**config.mk**
```make
export PLATFORM = asap7
export DESIGN_NAME = count_event_tracker
export DESIGN_NICKNAME = d
export VERILOG_FILES = /design/src/rtl/count_event_tracker.sv
export SDC_FILE = /design/constraint.sdc
export NUM_CORES = 1
export LEC_CHECK = 0
export BUFFER_PORTS_ARGS = -buffer_cell BUFx2_ASAP7_75t_R
export CORE_MARGIN = 1.2
export CORE_UTILIZATION = 27
export CORNER = TC
export DETAILED_ROUTE_END_ITERATION = 8
export PLACE_DENSITY = 0.57
export SLEW_MARGIN = 25
export SYNTH_ARGS = -nofsm -noshare
export SYNTH_HDL_FRONTEND = slang
export SYNTH_SLANG_ARGS = --single-unit
```
**constraint.sdc**
```tcl
# times in ps, capacitances in fF
create_clock -name clk -period 270 [get_ports clk]
set_input_delay 54 -clock clk [delete_from_list [all_inputs] [get_ports clk]]
set_output_delay 54 -clock clk [all_outputs]
set_load 2 [all_outputs]
```
**src/rtl/count_event_tracker.sv**
```systemverilog
// count_event_tracker: classifies up/down counter steps, flags wraps, reversals and illegal steps.
// Optional stall detector is built only when TRACKER_STALL_DET_EN is defined.
module count_event_tracker #(
  parameter int WIDTH     = 4,
  parameter int WRAP_W    = 8,
  parameter int STALL_CYC = 8
) (
  input  logic              clk,
  input  logic              reset,
  input  logic              en,
  input  logic              clr,
  input  logic              mode,
  input  logic [WIDTH-1:0]  count_in,
  output logic              wrap_pulse,
  output logic              wrap_dir,
  output logic [WRAP_W-1:0] wrap_cnt,
  output logic              dir_change,
  output logic [1:0]        state,
  output logic              err,
  output logic              stall
);

  typedef enum logic [1:0] {
    ST_INIT = 2'd0,
    ST_UP   = 2'd1,
    ST_DOWN = 2'd2,
    ST_HOLD = 2'd3
  } state_e;

  localparam logic [WIDTH-1:0]  CNT_ONE  = {{(WIDTH-1){1'b0}}, 1'b1};
  localparam logic [WIDTH-1:0]  CNT_MAX  = {WIDTH{1'b1}};
  localparam logic [WIDTH-1:0]  CNT_ZERO = {WIDTH{1'b0}};
  localparam logic [WRAP_W-1:0] WRAP_ONE = {{(WRAP_W-1){1'b0}}, 1'b1};
  localparam logic [WRAP_W-1:0] WRAP_MAX = {WRAP_W{1'b1}};

  if ((STALL_CYC < 32'sd1) || (STALL_CYC > 32'sd255)) begin : g_stall_cyc_range
    $error("STALL_CYC must be within 1..255");
  end

  state_e            state_q, state_d;
  logic [WIDTH-1:0]  prev_count_q, prev_count_d;
  logic              prev_valid_q, prev_valid_d;
  logic              last_dir_q, last_dir_d;
  logic              dir_vld_q, dir_vld_d;
  logic              wrap_pulse_q, wrap_pulse_d;
  logic              wrap_dir_q, wrap_dir_d;
  logic [WRAP_W-1:0] wrap_cnt_q, wrap_cnt_d;
  logic              dir_change_q, dir_change_d;
  logic              err_q, err_d;
  logic              hold_s, up_s, down_s;

  assign hold_s = (count_in == prev_count_q);
  assign up_s   = (count_in == (prev_count_q + CNT_ONE));
  assign down_s = (count_in == (prev_count_q - CNT_ONE));

  // Step classification, wrap accounting and direction FSM next-state.
  always_comb begin
    state_d      = state_q;
    prev_count_d = prev_count_q;
    prev_valid_d = prev_valid_q;
    last_dir_d   = last_dir_q;
    dir_vld_d    = dir_vld_q;
    wrap_dir_d   = wrap_dir_q;
    wrap_pulse_d = 1'b0;
    dir_change_d = 1'b0;
    err_d        = 1'b0;
    if (en) begin
      prev_count_d = count_in;
      prev_valid_d = 1'b1;
      if (prev_valid_q) begin
        if (hold_s) begin
          state_d = ST_HOLD;
        end else if (up_s) begin
          state_d      = ST_UP;
          last_dir_d   = 1'b0;
          dir_vld_d    = 1'b1;
          dir_change_d = dir_vld_q && last_dir_q;
          err_d        = mode;
          if (prev_count_q == CNT_MAX) begin
            wrap_pulse_d = 1'b1;
            wrap_dir_d   = 1'b0;
          end else begin
            wrap_pulse_d = 1'b0;
          end
        end else if (down_s) begin
          state_d      = ST_DOWN;
          last_dir_d   = 1'b1;
          dir_vld_d    = 1'b1;
          dir_change_d = dir_vld_q && !last_dir_q;
          err_d        = !mode;
          if (prev_count_q == CNT_ZERO) begin
            wrap_pulse_d = 1'b1;
            wrap_dir_d   = 1'b1;
          end else begin
            wrap_pulse_d = 1'b0;
          end
        end else begin
          // Illegal jump: state is deliberately left as it was.
          err_d = 1'b1;
        end
      end else begin
        state_d = state_q;
      end
    end else begin
      prev_count_d = prev_count_q;
    end
    if (wrap_pulse_d && (wrap_cnt_q != WRAP_MAX)) begin
      wrap_cnt_d = wrap_cnt_q + WRAP_ONE;
    end else begin
      wrap_cnt_d = wrap_cnt_q;
    end
  end

  // State and output registers; clr behaves exactly like reset.
  always_ff @(posedge clk) begin
    if (reset || clr) begin
      state_q      <= ST_INIT;
      prev_count_q <= CNT_ZERO;
      prev_valid_q <= 1'b0;
      last_dir_q   <= 1'b0;
      dir_vld_q    <= 1'b0;
      wrap_pulse_q <= 1'b0;
      wrap_dir_q   <= 1'b0;
      wrap_cnt_q   <= {WRAP_W{1'b0}};
      dir_change_q <= 1'b0;
      err_q        <= 1'b0;
    end else begin
      state_q      <= state_d;
      prev_count_q <= prev_count_d;
      prev_valid_q <= prev_valid_d;
      last_dir_q   <= last_dir_d;
      dir_vld_q    <= dir_vld_d;
      wrap_pulse_q <= wrap_pulse_d;
      wrap_dir_q   <= wrap_dir_d;
      wrap_cnt_q   <= wrap_cnt_d;
      dir_change_q <= dir_change_d;
      err_q        <= err_d;
    end
  end

`ifdef TRACKER_STALL_DET_EN
  logic [7:0] hold_cnt_q, hold_cnt_d;
  logic       stall_q, stall_d;

  // Consecutive HOLD counter; disabled cycles neither count nor clear.
  always_comb begin
    hold_cnt_d = hold_cnt_q;
    stall_d    = stall_q;
    if (en && prev_valid_q) begin
      if (hold_s) begin
        if (hold_cnt_q != 8'hFF) begin
          hold_cnt_d = hold_cnt_q + 8'd1;
        end else begin
          hold_cnt_d = hold_cnt_q;
        end
        stall_d = (hold_cnt_d >= 8'(STALL_CYC));
      end else begin
        hold_cnt_d = 8'd0;
        stall_d    = 1'b0;
      end
    end else begin
      hold_cnt_d = hold_cnt_q;
    end
  end

  // Stall detector registers.
  always_ff @(posedge clk) begin
    if (reset || clr) begin
      hold_cnt_q <= 8'd0;
      stall_q    <= 1'b0;
    end else begin
      hold_cnt_q <= hold_cnt_d;
      stall_q    <= stall_d;
    end
  end

  assign stall = stall_q;
`else
  assign stall = 1'b0;
`endif

  assign wrap_pulse = wrap_pulse_q;
  assign wrap_dir   = wrap_dir_q;
  assign wrap_cnt   = wrap_cnt_q;
  assign dir_change = dir_change_q;
  assign state      = state_q;
  assign err        = err_q;

endmodule

```
==> results of run 1 <==
## synth_stat cells, drive strengths merged
library cell,instances,area share (%)
NAND3,2,1.8
OR5,3,1.9
OR2,3,1.4
AND4,3,1.7
TIELO,1,0.24
INV,20,4.8
NOR3,1,0.88
OA21,6,3.4
XOR2,4,3.5
NAND2,9,4.3
OAI21,3,1.9
BUF,8,4.7
AO32,1,0.64
AND2,5,2.4
NOR2,6,2.9
OA211,7,4.5
AOI21,5,3.2
OR4,4,2.2
AO21,4,1.9
OR3,13,6.2
DFFHQN,21,34
AO31,3,3.8
AND3,9,4.5
XNOR2,4,3.8
## metal layers
| layer | GRT usage, % | vias to the layer above | part of all wire, % |
|---|---|---|---|
| M5 | 1.31 | 0 | 4.3 |
| M2 | 8.26 | 665 | 46 |
| M6 | 0 | 0 | 0 |
| M7 | 0 | - | 0 |
| M1 | - | 574 | - |
| M4 | 1.62 | 15 | 6.2 |
| M3 | 6.74 | 42 | 43 |
## layout make-up
| cell class | count | area share [%] |
|---|---|---|
| clock buffers | 4 | 1.81 |
| inverters | 20 | 3.74 |
| multi-input cells | 95 | 44.4 |
| flip-flops and latches | 21 | 26.2 |
| well taps | 58 | 7.24 |
| tie cells | 1 | 0.187 |
| repair buffers | 47 | 16.5 |
## kinds of logic (layout without fill, tap and decap cells)
group                  after synthesis  in the layout
AND/OR/NAND/NOR                     58             58
buffers and inverters               28             71
other                                1              1
flip-flops                          21             21
XOR/XNOR                             8              8
AO/OA/AOI/OAI                       29             29
## flip-flops by register name, summed over array words and instances (netlist names)
register / flops
prev_valid_q: 1
state: 2
dir_vld_q: 1
wrap_cnt: 8
err: 1
dir_change: 1
wrap_dir: 1
wrap_pulse: 1
last_dir_q: 1
prev_count_q: 4
## power by group
part | leakage, nW | internal (mW) | total, mW | switching (mW)
Sequential | 4.62 | 0.0924 | 0.0937 | 0.00129
Combinational | 16.8 | 0.0156 | 0.0303 | 0.0147
Clock | 0.512 | 0.0270 | 0.0564 | 0.0294
Total | 22.0 | 0.135 | 0.180 | 0.0453
## path summary, 6_finish.rpt
path | end | cells after the start
setup / recovery | wrap_cnt[1]$_SDFFE_PP0P_ | 6
hold / removal | prev_valid_q$_SDFFE_PP0P_ | 2
setup reg to reg | wrap_cnt[1]$_SDFFE_PP0P_ | 6
hold reg to reg | state[1]$_SDFFE_PP0P_ | 1
## worst register-to-register path, stage delays in order, from the launching register on
cell      delay, ps
DFFHQNx1         76
OR2x2            32
OR5x1            47
OR5x1            46
OAI21x1          26
AO31x2           31
AND3x2           27
## repair_timing
item                       CTS  global route
pin swaps                    7             5
setup endpoints to repair   12            12
setup buffers                2             1
==> flow_summary.yaml, run 1 <==
run_status:
  status: "complete, but fails checks"
  violations: "setup timing"
synthesis:
  synth_compound_area_share_pct: 19.3
  ys_warn_count: 1
  synthAdderAreaFrac_pct: 0
  yosysSeqAreaShare_pct: 33.5
  synthXorXnorAreaFrac_pct: 7.26
  yosysUniqueCellTypes: 29
  synthesis.area_um2: 18.3
  synth_comb_area_leader: "simple AND/OR/NAND/NOR gates"
  syn_avg_cell_area_um2: 0.126
  synth_fp_nets: 154
  syn_inst: 145
  ys_ff_latch: 21
  yosys.area_share.simple_pct: 30.2
global_route:
  overflow: 0
  first_global_vias: 1216
  grt_max_degree: 14
  grt_pass1_wl_um: 536
  grt_util_all_layers_pct: 3.67
detailed_routing:
  drc: 0
  wl_per_cell_um: 1.32
  postRouteAntennaNets: 0
  wl_m2_um: 150
  vias: 1296
  viasPerCell: 5.27
  firstDrtPassIters: 2
  drt_wl_total_um: 325
  dr_wl_m4_um: 20
  route.m3.wl_um: 139
  drt_iter0_drc: 23
critical_path:
  r2r-start: "prev_count_q[2]$_SDFFE_PP0P_"
  crit_chain: "OR2x2 > OR5x1 > OR5x1 > OAI21x1 > AO31x2 > AND3x2"
  cp-start-kind: "register"
  end_kind: "register"
  cpPeakStageDelay_ps: 76
  crit_path_start: "prev_count_q[2]$_SDFFE_PP0P_"
  crit_fanout: 8
  slowest_stage: "DFFHQNx1"
  cp.required_ps: 308
  rrSetupSlack_ps: -24
  crit_type: "reg2reg"
  crit_family: "simple AND/OR/NAND/NOR gates"
  critPathMostFrequentCell: "OR5x1"
  timing.critical_path.buf_inv: 0
  critPathArrivalTime_ps: 332
finish:
  layout.cells.non_filler: 246
  final_util_pct: 36.6
  layout_common_cells: "BUFx2 (25), BUFx3 (24), DFFHQNx1 (21), INVx1 (20), OR3x1 (13)"
  fin_area_um2: 23.4
  antenna_cells: 0
  fin_nets: 198
  final_common_cell: "BUFx2"
  area_delta_synth_final_pct: 27.9
  multi_input_area_um2: 10.4
  regArea_um2: 6.12
  drive_gt1_share_pct: 43.6
  fill_cells: 327
floorplanning:
  core_um2: 63.8
  die_y_um: 10.6
  initial_utilization_pct: 28.6
  pin_count: 24
  core.rowCount: 29
  die_x_um: 10.6
  die-area_um2: 113
placement:
  pre_cts_slack_ps: -29.4
  place_inst: 239
  dpl_cell_area_um2: 22.7
  io_buffer_count: 22
  gp_congestion: 0.499
  dpl.hpwl_um: 268
timing:
  setup_viol: 10
  tightest_slew_ps: 87.4
  finClkSkew_ps: 4.13
  setup_ws_ps: -24.3
  hold_viol: 0
  layout_min_cycle_time_ps: 294
  hold_slack_ps: 26.6
  fmax_mhz: 3400
  rsz0062_at_grt: "true"
  slew_violations: 0
  finalCritPeriodShare_pct: 109
  tns_ps: -197
  maxSlewHeadroom_pct: 72.7
clock_tree:
  cts.hold.buffers_added: 0
  h-tree-depth: 1
  insertion_delay_ps: 48
  cts_sinks: 21
  cts.path.max_buffers: 2
  cts-root-buf: "BUFx2"
  post_cts_resized: 0
  clkTransAtPathRegs_ps: 36
  cts_tree: "built"
  cts_inserted_buffers: 3
hold_path:
  min_from: "en"
  worstHoldPathType: "in2reg"
power_and_ir_drop:
  leakage_nw: 22.0
  finalPower_uw: 180
  ir_worst_vdd_v: 0.00187
  powerDensity_nw_per_um2: 7720
job:
  max-cap-violations: 0
(Power assumes the default switching activity.)
==> run 2: changes to the inputs <==
Settings changed: ABC_AREA set to 1, PLACE_DENSITY 0.57 to 0.56.
==> run 2 against run 1 <==
Effect of this change:
- critical path depth increased by 4
- synthesized cell count increased by 10%
- clock skew increased by 1.0 ps
- die area increased by 12%
- the flow still finishes with violations (setup timing)
- clock power increased by 43%
- total power increased by 23%
- cell area increased by 17%
- register-to-register slack improved by 11 ps
==> flow_summary.yaml, run 2 <==
hold_path:
  worstHoldPathType: "in2reg"
  hold_path_depth: 2
clock_tree:
  cts_sinks: 21
  cts-root-buf: "BUFx2"
  cts.hold.buffers_added: 0
  clkTransAtPathRegs_ps: 40
  cts_tree: "built"
  cts.path.max_buffers: 2
  insertion_delay_ps: 50
  h-tree-depth: 1
  cts_inserted_buffers: 3
power_and_ir_drop:
  swShare_pct: 26.6
  combPwrFrac_pct: 21.4
  leakage_nw: 25.1
  p_seq_share_pct: 42.2
  clkPwrFrac_pct: 36.4
  powerDensity_nw_per_um2: 8140
  internal-power_uw: 163
  finalPower_uw: 222
  power_switching_uw: 58.9
  ir_worst_vdd_v: 0.00326
critical_path:
  cp.required_ps: 306
  slowest_stage: "DFFHQNx1"
  cpPeakStageDelay_ps: 60
  crit_type: "reg2reg"
  critPathArrivalTime_ps: 320
  crit_fanout: 8
  cp-start-kind: "register"
  crit_chain: "BUFx6f > XOR2x1 > NAND2x1 > AND2x4 > INVx4 > NOR2x2 > OAI21x1 > NOR2x2 > NAND3x1 > AOI21x1"
  end_kind: "register"
  critPathMostFrequentCell: "NOR2x2"
  rr_worst_depth: 10
finish:
  largest_reg_flops: 8
  antenna_cells: 0
  fin_area_um2: 27.2
  layout_common_cells: "BUFx2 (25), BUFx3 (21), DFFHQNx1 (20), INVx1 (19), NAND2x1 (14)"
  multi_input_area_um2: 13.2
  fin_nets: 216
  area_delta_synth_final_pct: 29.5
  final_common_cell: "BUFx2"
  layout.cells.non_filler: 270
  fill_cells: 373
  regArea_um2: 6.14
  drive_gt1_share_pct: 45.1
  final_util_pct: 36.0
synthesis:
  synthXorXnorAreaFrac_pct: 13.2
  synth_compound_area_share_pct: 18.9
  synthesis.area_um2: 21.0
  synth_top_area_share_pct: 29.1
  yosysUniqueCellTypes: 29
  yosys.area_share.simple_pct: 30.2
  ys_top_cells_by_count: "DFFHQNx1 (21), INVx1 (20), NAND2x1 (15), NOR2x1 (13), XOR2x2 (12)"
  async_flop_share_pct: 0
  syn_inst: 160
  synthFlopType: "DFFHQNx1"
  synthAdderAreaFrac_pct: 0
  ys_warn_count: 1
  synth_fp_nets: 169
  yosysSeqAreaShare_pct: 29.1
  yosysMostFrequentCell: "DFFHQNx1"
  synth_comb_area_leader: "simple AND/OR/NAND/NOR gates"
  ys_ff_latch: 21
  syn_avg_cell_area_um2: 0.131
  yosys-top-cells-area: "DFFHQNx1 (29%), XOR2x2 (9.2%), NAND3x1 (6.9%)"
  yosysTopAreaCell: "DFFHQNx1"
global_route:
  overflow: 0
  grt_pass1_wl_um: 582
  first_global_vias: 1339
  grt_max_degree: 14
  grtUsagem3_pct: 6.22
  m4_usage_pct: 0.963
  grt_use_m2_pct: 8.39
  grt-busiest-layer: "M2"
  grt_util_all_layers_pct: 3.55
timing:
  finalCritPeriodShare_pct: 105
  setup_viol: 11
  fmax_mhz: 3530
  tightest_slew_ps: 57.9
  maxSlewHeadroom_pct: 81.9
  setup_ws_ps: -13.5
  slew_violations: 0
  hold_viol: 0
  rsz0062_at_grt: "true"
  layout_min_cycle_time_ps: 283
  finClkSkew_ps: 5.18
floorplanning:
  pin_count: 24
  initial_utilization_pct: 27.8
  core_um2: 75.6
  die_x_um: 11.2
  die_y_um: 11.2
  core.rowCount: 32
  die-area_um2: 126
detailed_routing:
  drt_iter0_drc: 9
  viasPerCell: 4.94
  drc: 0
  wl_per_cell_um: 1.24
  vias: 1333
  drt_wl_total_um: 336
  firstDrtPassIters: 2
  postRouteAntennaNets: 0
job:
  max-cap-violations: 0
placement:
  place_inst: 262
  pre_cts_slack_ps: -21.6
  io_buffer_count: 22
  dpl_cell_area_um2: 26.0
  dpl.hpwl_um: 281
  gp_congestion: 0.542
run_status:
  violations: "setup timing"
  status: "complete, but fails checks"
-- run 2: kinds of logic after synthesis --
group                     Yosys count
other                               1
buffers and inverters              30
DFF                                21
xor gates and xnor gates           17
and+or+nand+nor                    57
AOI/OAI and AO/OA                  34
-- run 2: layer usage --
layer / share of wire, % / wire (um) / up-vias
M1: - / - / 591
M2: 48 / 161 / 696
M3: 43 / 144 / 34
M4: 3.9 / 13 / 12
M5: 4.8 / 16 / 0
M6: 0 / 0 / 0
M7: 0 / 0 / -
-- run 2: cell type report --
type	count	share of cell area [%]
Sequential cell	21	22.5
Multi-Input combinational cell	108	48.5
Timing Repair Buffer	48	15.3
Tap cell	64	6.85
Inverter	24	4.23
Clock buffer	4	2.41
Tie cell	1	0.161
-- run 2: power by group through the flow --
stage | clock, mW | sequential (mW) | combinational [mW]
after floorplan | 0 | 0.0975 | 0.0363
after global placement | 0 | 0.0978 | 0.0455
after detailed placement | 0 | 0.0978 | 0.0456
after CTS | 0.0813 | 0.0935 | 0.0483
after global routing | 0.0841 | 0.0935 | 0.0499
final | 0.0807 | 0.0934 | 0.0474
-- run 2: what timing repair did --
item / in CTS / in global routing
setup buffers: 5 / 0
pin swaps: 15 / 6
endpoints found under the setup margin: 13 / 14
gates resized for setup: 5 / 0
-- run 2: final timing paths --
path / start / to / slack [ps]
setup / recovery: prev_count_q[1]$_SDFFE_PP0P_ / wrap_cnt[2]$_SDFFE_PP0P_ / -13
setup reg to reg: prev_count_q[1]$_SDFFE_PP0P_ / wrap_cnt[2]$_SDFFE_PP0P_ / -13
hold reg to reg: wrap_dir$_SDFFE_PP0P_ / wrap_dir$_SDFFE_PP0P_ / 51
hold / removal: count_in[2] / prev_count_q[2]$_SDFFE_PP0P_ / 34
-- run 2: worst max-delay path: cells and delay by family, from the launching register on --
family,cells,cell delay (ps)
buf+inv,2,37
simple gates,5,109
xor+xnor,1,29
compound gates,2,30
flops,1,60
-- run 2: per-stage QoR --
step	TNS (ps)	hold WS, ps
after floorplan	-26.2	51.4
after global placement	-216	53.2
after detailed placement	-237	53.2
after CTS	-119	32.9
after global routing	-256	30.9
final	-117	33.8
==> run 3: changes to the inputs <==
==> constraint.sdc (replaced) <==
# times in ps, capacitances in fF
create_clock -name clk -period 270 [get_ports clk]
set_input_delay 54 -clock clk [delete_from_list [all_inputs] [get_ports clk]]
set_output_delay 54 -clock clk [all_outputs]
set_load 10 [all_outputs]
==> run 3 against run 2 <==
Effect of this change:
- the run still ends with setup timing unresolved
- core utilization fell by 0.77 points
- routed wire length grew 1.2%
- non-clock buffer count shrank 3
- sequential share of layout area is 0.49 points higher
- register-to-register slack barely moved
- worst hold slack improved by 2.6 ps
- maximum frequency about the same
- global-route usage decreased by 0.090 points
- first-iteration DRC count up 44%
- critical path type unchanged
- critical endpoint is now wrap_cnt[6]$_SDFFE_PP0P_
- largest power group unchanged
==> flow_summary.yaml, run 3 (synthesis results as in run 2) <==
critical_path:
  crit_fanout: 8
  cpPeakStageDelay_ps: 73
  critPathMostFrequentCell: "NOR2x2"
  crit_family: "simple AND/OR/NAND/NOR gates"
  cp.required_ps: 318
  crit_chain: "XOR2x1 > XOR2x2 > NAND2x2 > NOR2x2 > OAI21x1 > NOR2x2 > NAND3x1 > AOI21x1"
  slowest_stage: "DFFHQNx2"
  crit_type: "reg2reg"
  end_kind: "register"
  timing.critical_path.buf_inv: 0
  critPathArrivalTime_ps: 332
  cp-start-kind: "register"
placement:
  io_buffer_count: 22
  dpl_cell_area_um2: 26.0
  place_inst: 261
  gp_congestion: 0.548
  dpl.hpwl_um: 284
floorplanning:
  initial_utilization_pct: 27.8
  die_x_um: 11.2
  die-area_um2: 126
  die_y_um: 11.2
  core.rowCount: 32
  pin_count: 24
  core_um2: 75.6
finish:
  regArea_um2: 6.14
  layout.cells.non_filler: 267
  drive_gt1_share_pct: 44.3
  fill_cells: 364
  largest_reg_flops: 8
  multi_input_area_um2: 13.2
  fin_nets: 213
  antenna_cells: 0
  layout_common_cells: "BUFx2 (25), DFFHQNx1 (20), BUFx3 (19), INVx1 (18), NAND2x1 (14)"
  area_delta_synth_final_pct: 26.8
  final_common_cell: "BUFx2"
  fin_area_um2: 26.7
global_route:
  overflow: 0
  grt_util_all_layers_pct: 3.46
  grt_max_degree: 13
  first_global_vias: 1309
  grt_pass1_wl_um: 562
detailed_routing:
  drt_iter0_drc: 13
  route.m3.wl_um: 146
  drt_wl_total_um: 340
  wl_per_cell_um: 1.27
  drc: 0
  wl_m2_um: 156
  vias: 1337
  viasPerCell: 5.01
  postRouteAntennaNets: 0
  dr_wl_m4_um: 21
  firstDrtPassIters: 3
clock_tree:
  clkTransAtPathRegs_ps: 37
  h-tree-depth: 1
  cts_inserted_buffers: 3
  cts-root-buf: "BUFx2"
  cts.hold.buffers_added: 0
  insertion_delay_ps: 48
  cts.path.max_buffers: 2
  cts_sinks: 21
  cts_tree: "built"
timing:
  slew_violations: 0
  hold_viol: 0
  fmax_mhz: 3530
  finClkSkew_ps: 2.79
  hold_slack_ps: 36.4
  rsz0062_at_grt: "true"
  finalCritPeriodShare_pct: 105
  setup_viol: 12
  tightest_slew_ps: 56.3
  layout_min_cycle_time_ps: 284
  setup_ws_ps: -13.6
  maxSlewHeadroom_pct: 82.4
power_and_ir_drop:
  powerDensity_nw_per_um2: 7430
  leakage_nw: 24.0
  ir_worst_vdd_v: 0.00163
job:
  max-cap-violations: 0
run_status:
  violations: "setup timing"
  status: "complete, but fails checks"
hold_path:
  worstHoldPathType: "in2reg"
-- run 3: cell types whose count changed in the layout (fill, tap and decap cells not counted), sizes merged --
cell | previous run | this run
BUF | 52 | 49
-- run 3: where the power goes --
part	internal [mW]	switching [mW]	total, mW	leakage, nW
clock network	0.0270	0.0297	0.0567	0.512
registers	0.0926	0.000871	0.0934	4.67
logic	0.0214	0.0264	0.0478	18.8
-- run 3: cell type report --
class                           instances  area share, %
Tie cell                                1          0.164
Tap cell                               64           7.00
Inverter                               24           4.43
Timing Repair Buffer                   45           14.4
Sequential cell                        21           23.0
Clock buffer                            4           1.59
Multi-Input combinational cell        108           49.3
-- run 3: layer usage --
metal	GRT usage [%]	share of wire, %
M7	0	0
M4	1.19	6.2
M3	6.40	43
M6	0	0
M2	7.70	46
M5	1.66	4.4
-- run 3: stage by stage --
step                      setup slack, ps  util, %  TNS [ps]  power, mW
after detailed placement            -22.1     34.3      -232      0.144
after global routing                -21.5     35.3      -220      0.204
after floorplan                     -5.51        -     -36.3      0.135
after global placement              -20.7     34.3      -211      0.144
after CTS                           -12.1     35.4      -107      0.200
final                               -13.6     35.3      -109      0.198
-- run 3: path summary, 6_finish.rpt --
check,from,endpoint,slack (ps),depth (start not counted)
worst max-delay path,prev_count_q[2]$_SDFFE_PP0P_,wrap_cnt[6]$_SDFFE_PP0P_,-14,8
worst min-delay path,count_in[2],prev_count_q[2]$_SDFFE_PP0P_,36,2
worst max register to register,prev_count_q[2]$_SDFFE_PP0P_,wrap_cnt[6]$_SDFFE_PP0P_,-14,8
worst min register to register,wrap_dir$_SDFFE_PP0P_,wrap_dir$_SDFFE_PP0P_,52,1
-- run 3: repair_timing --
| item | CTS | global route |
|---|---|---|
| pin swaps | 11 | 5 |
| setup buffers | 3 | 0 |
| setup endpoints to repair | 13 | 14 |
| gates resized for setup | 3 | 1 |
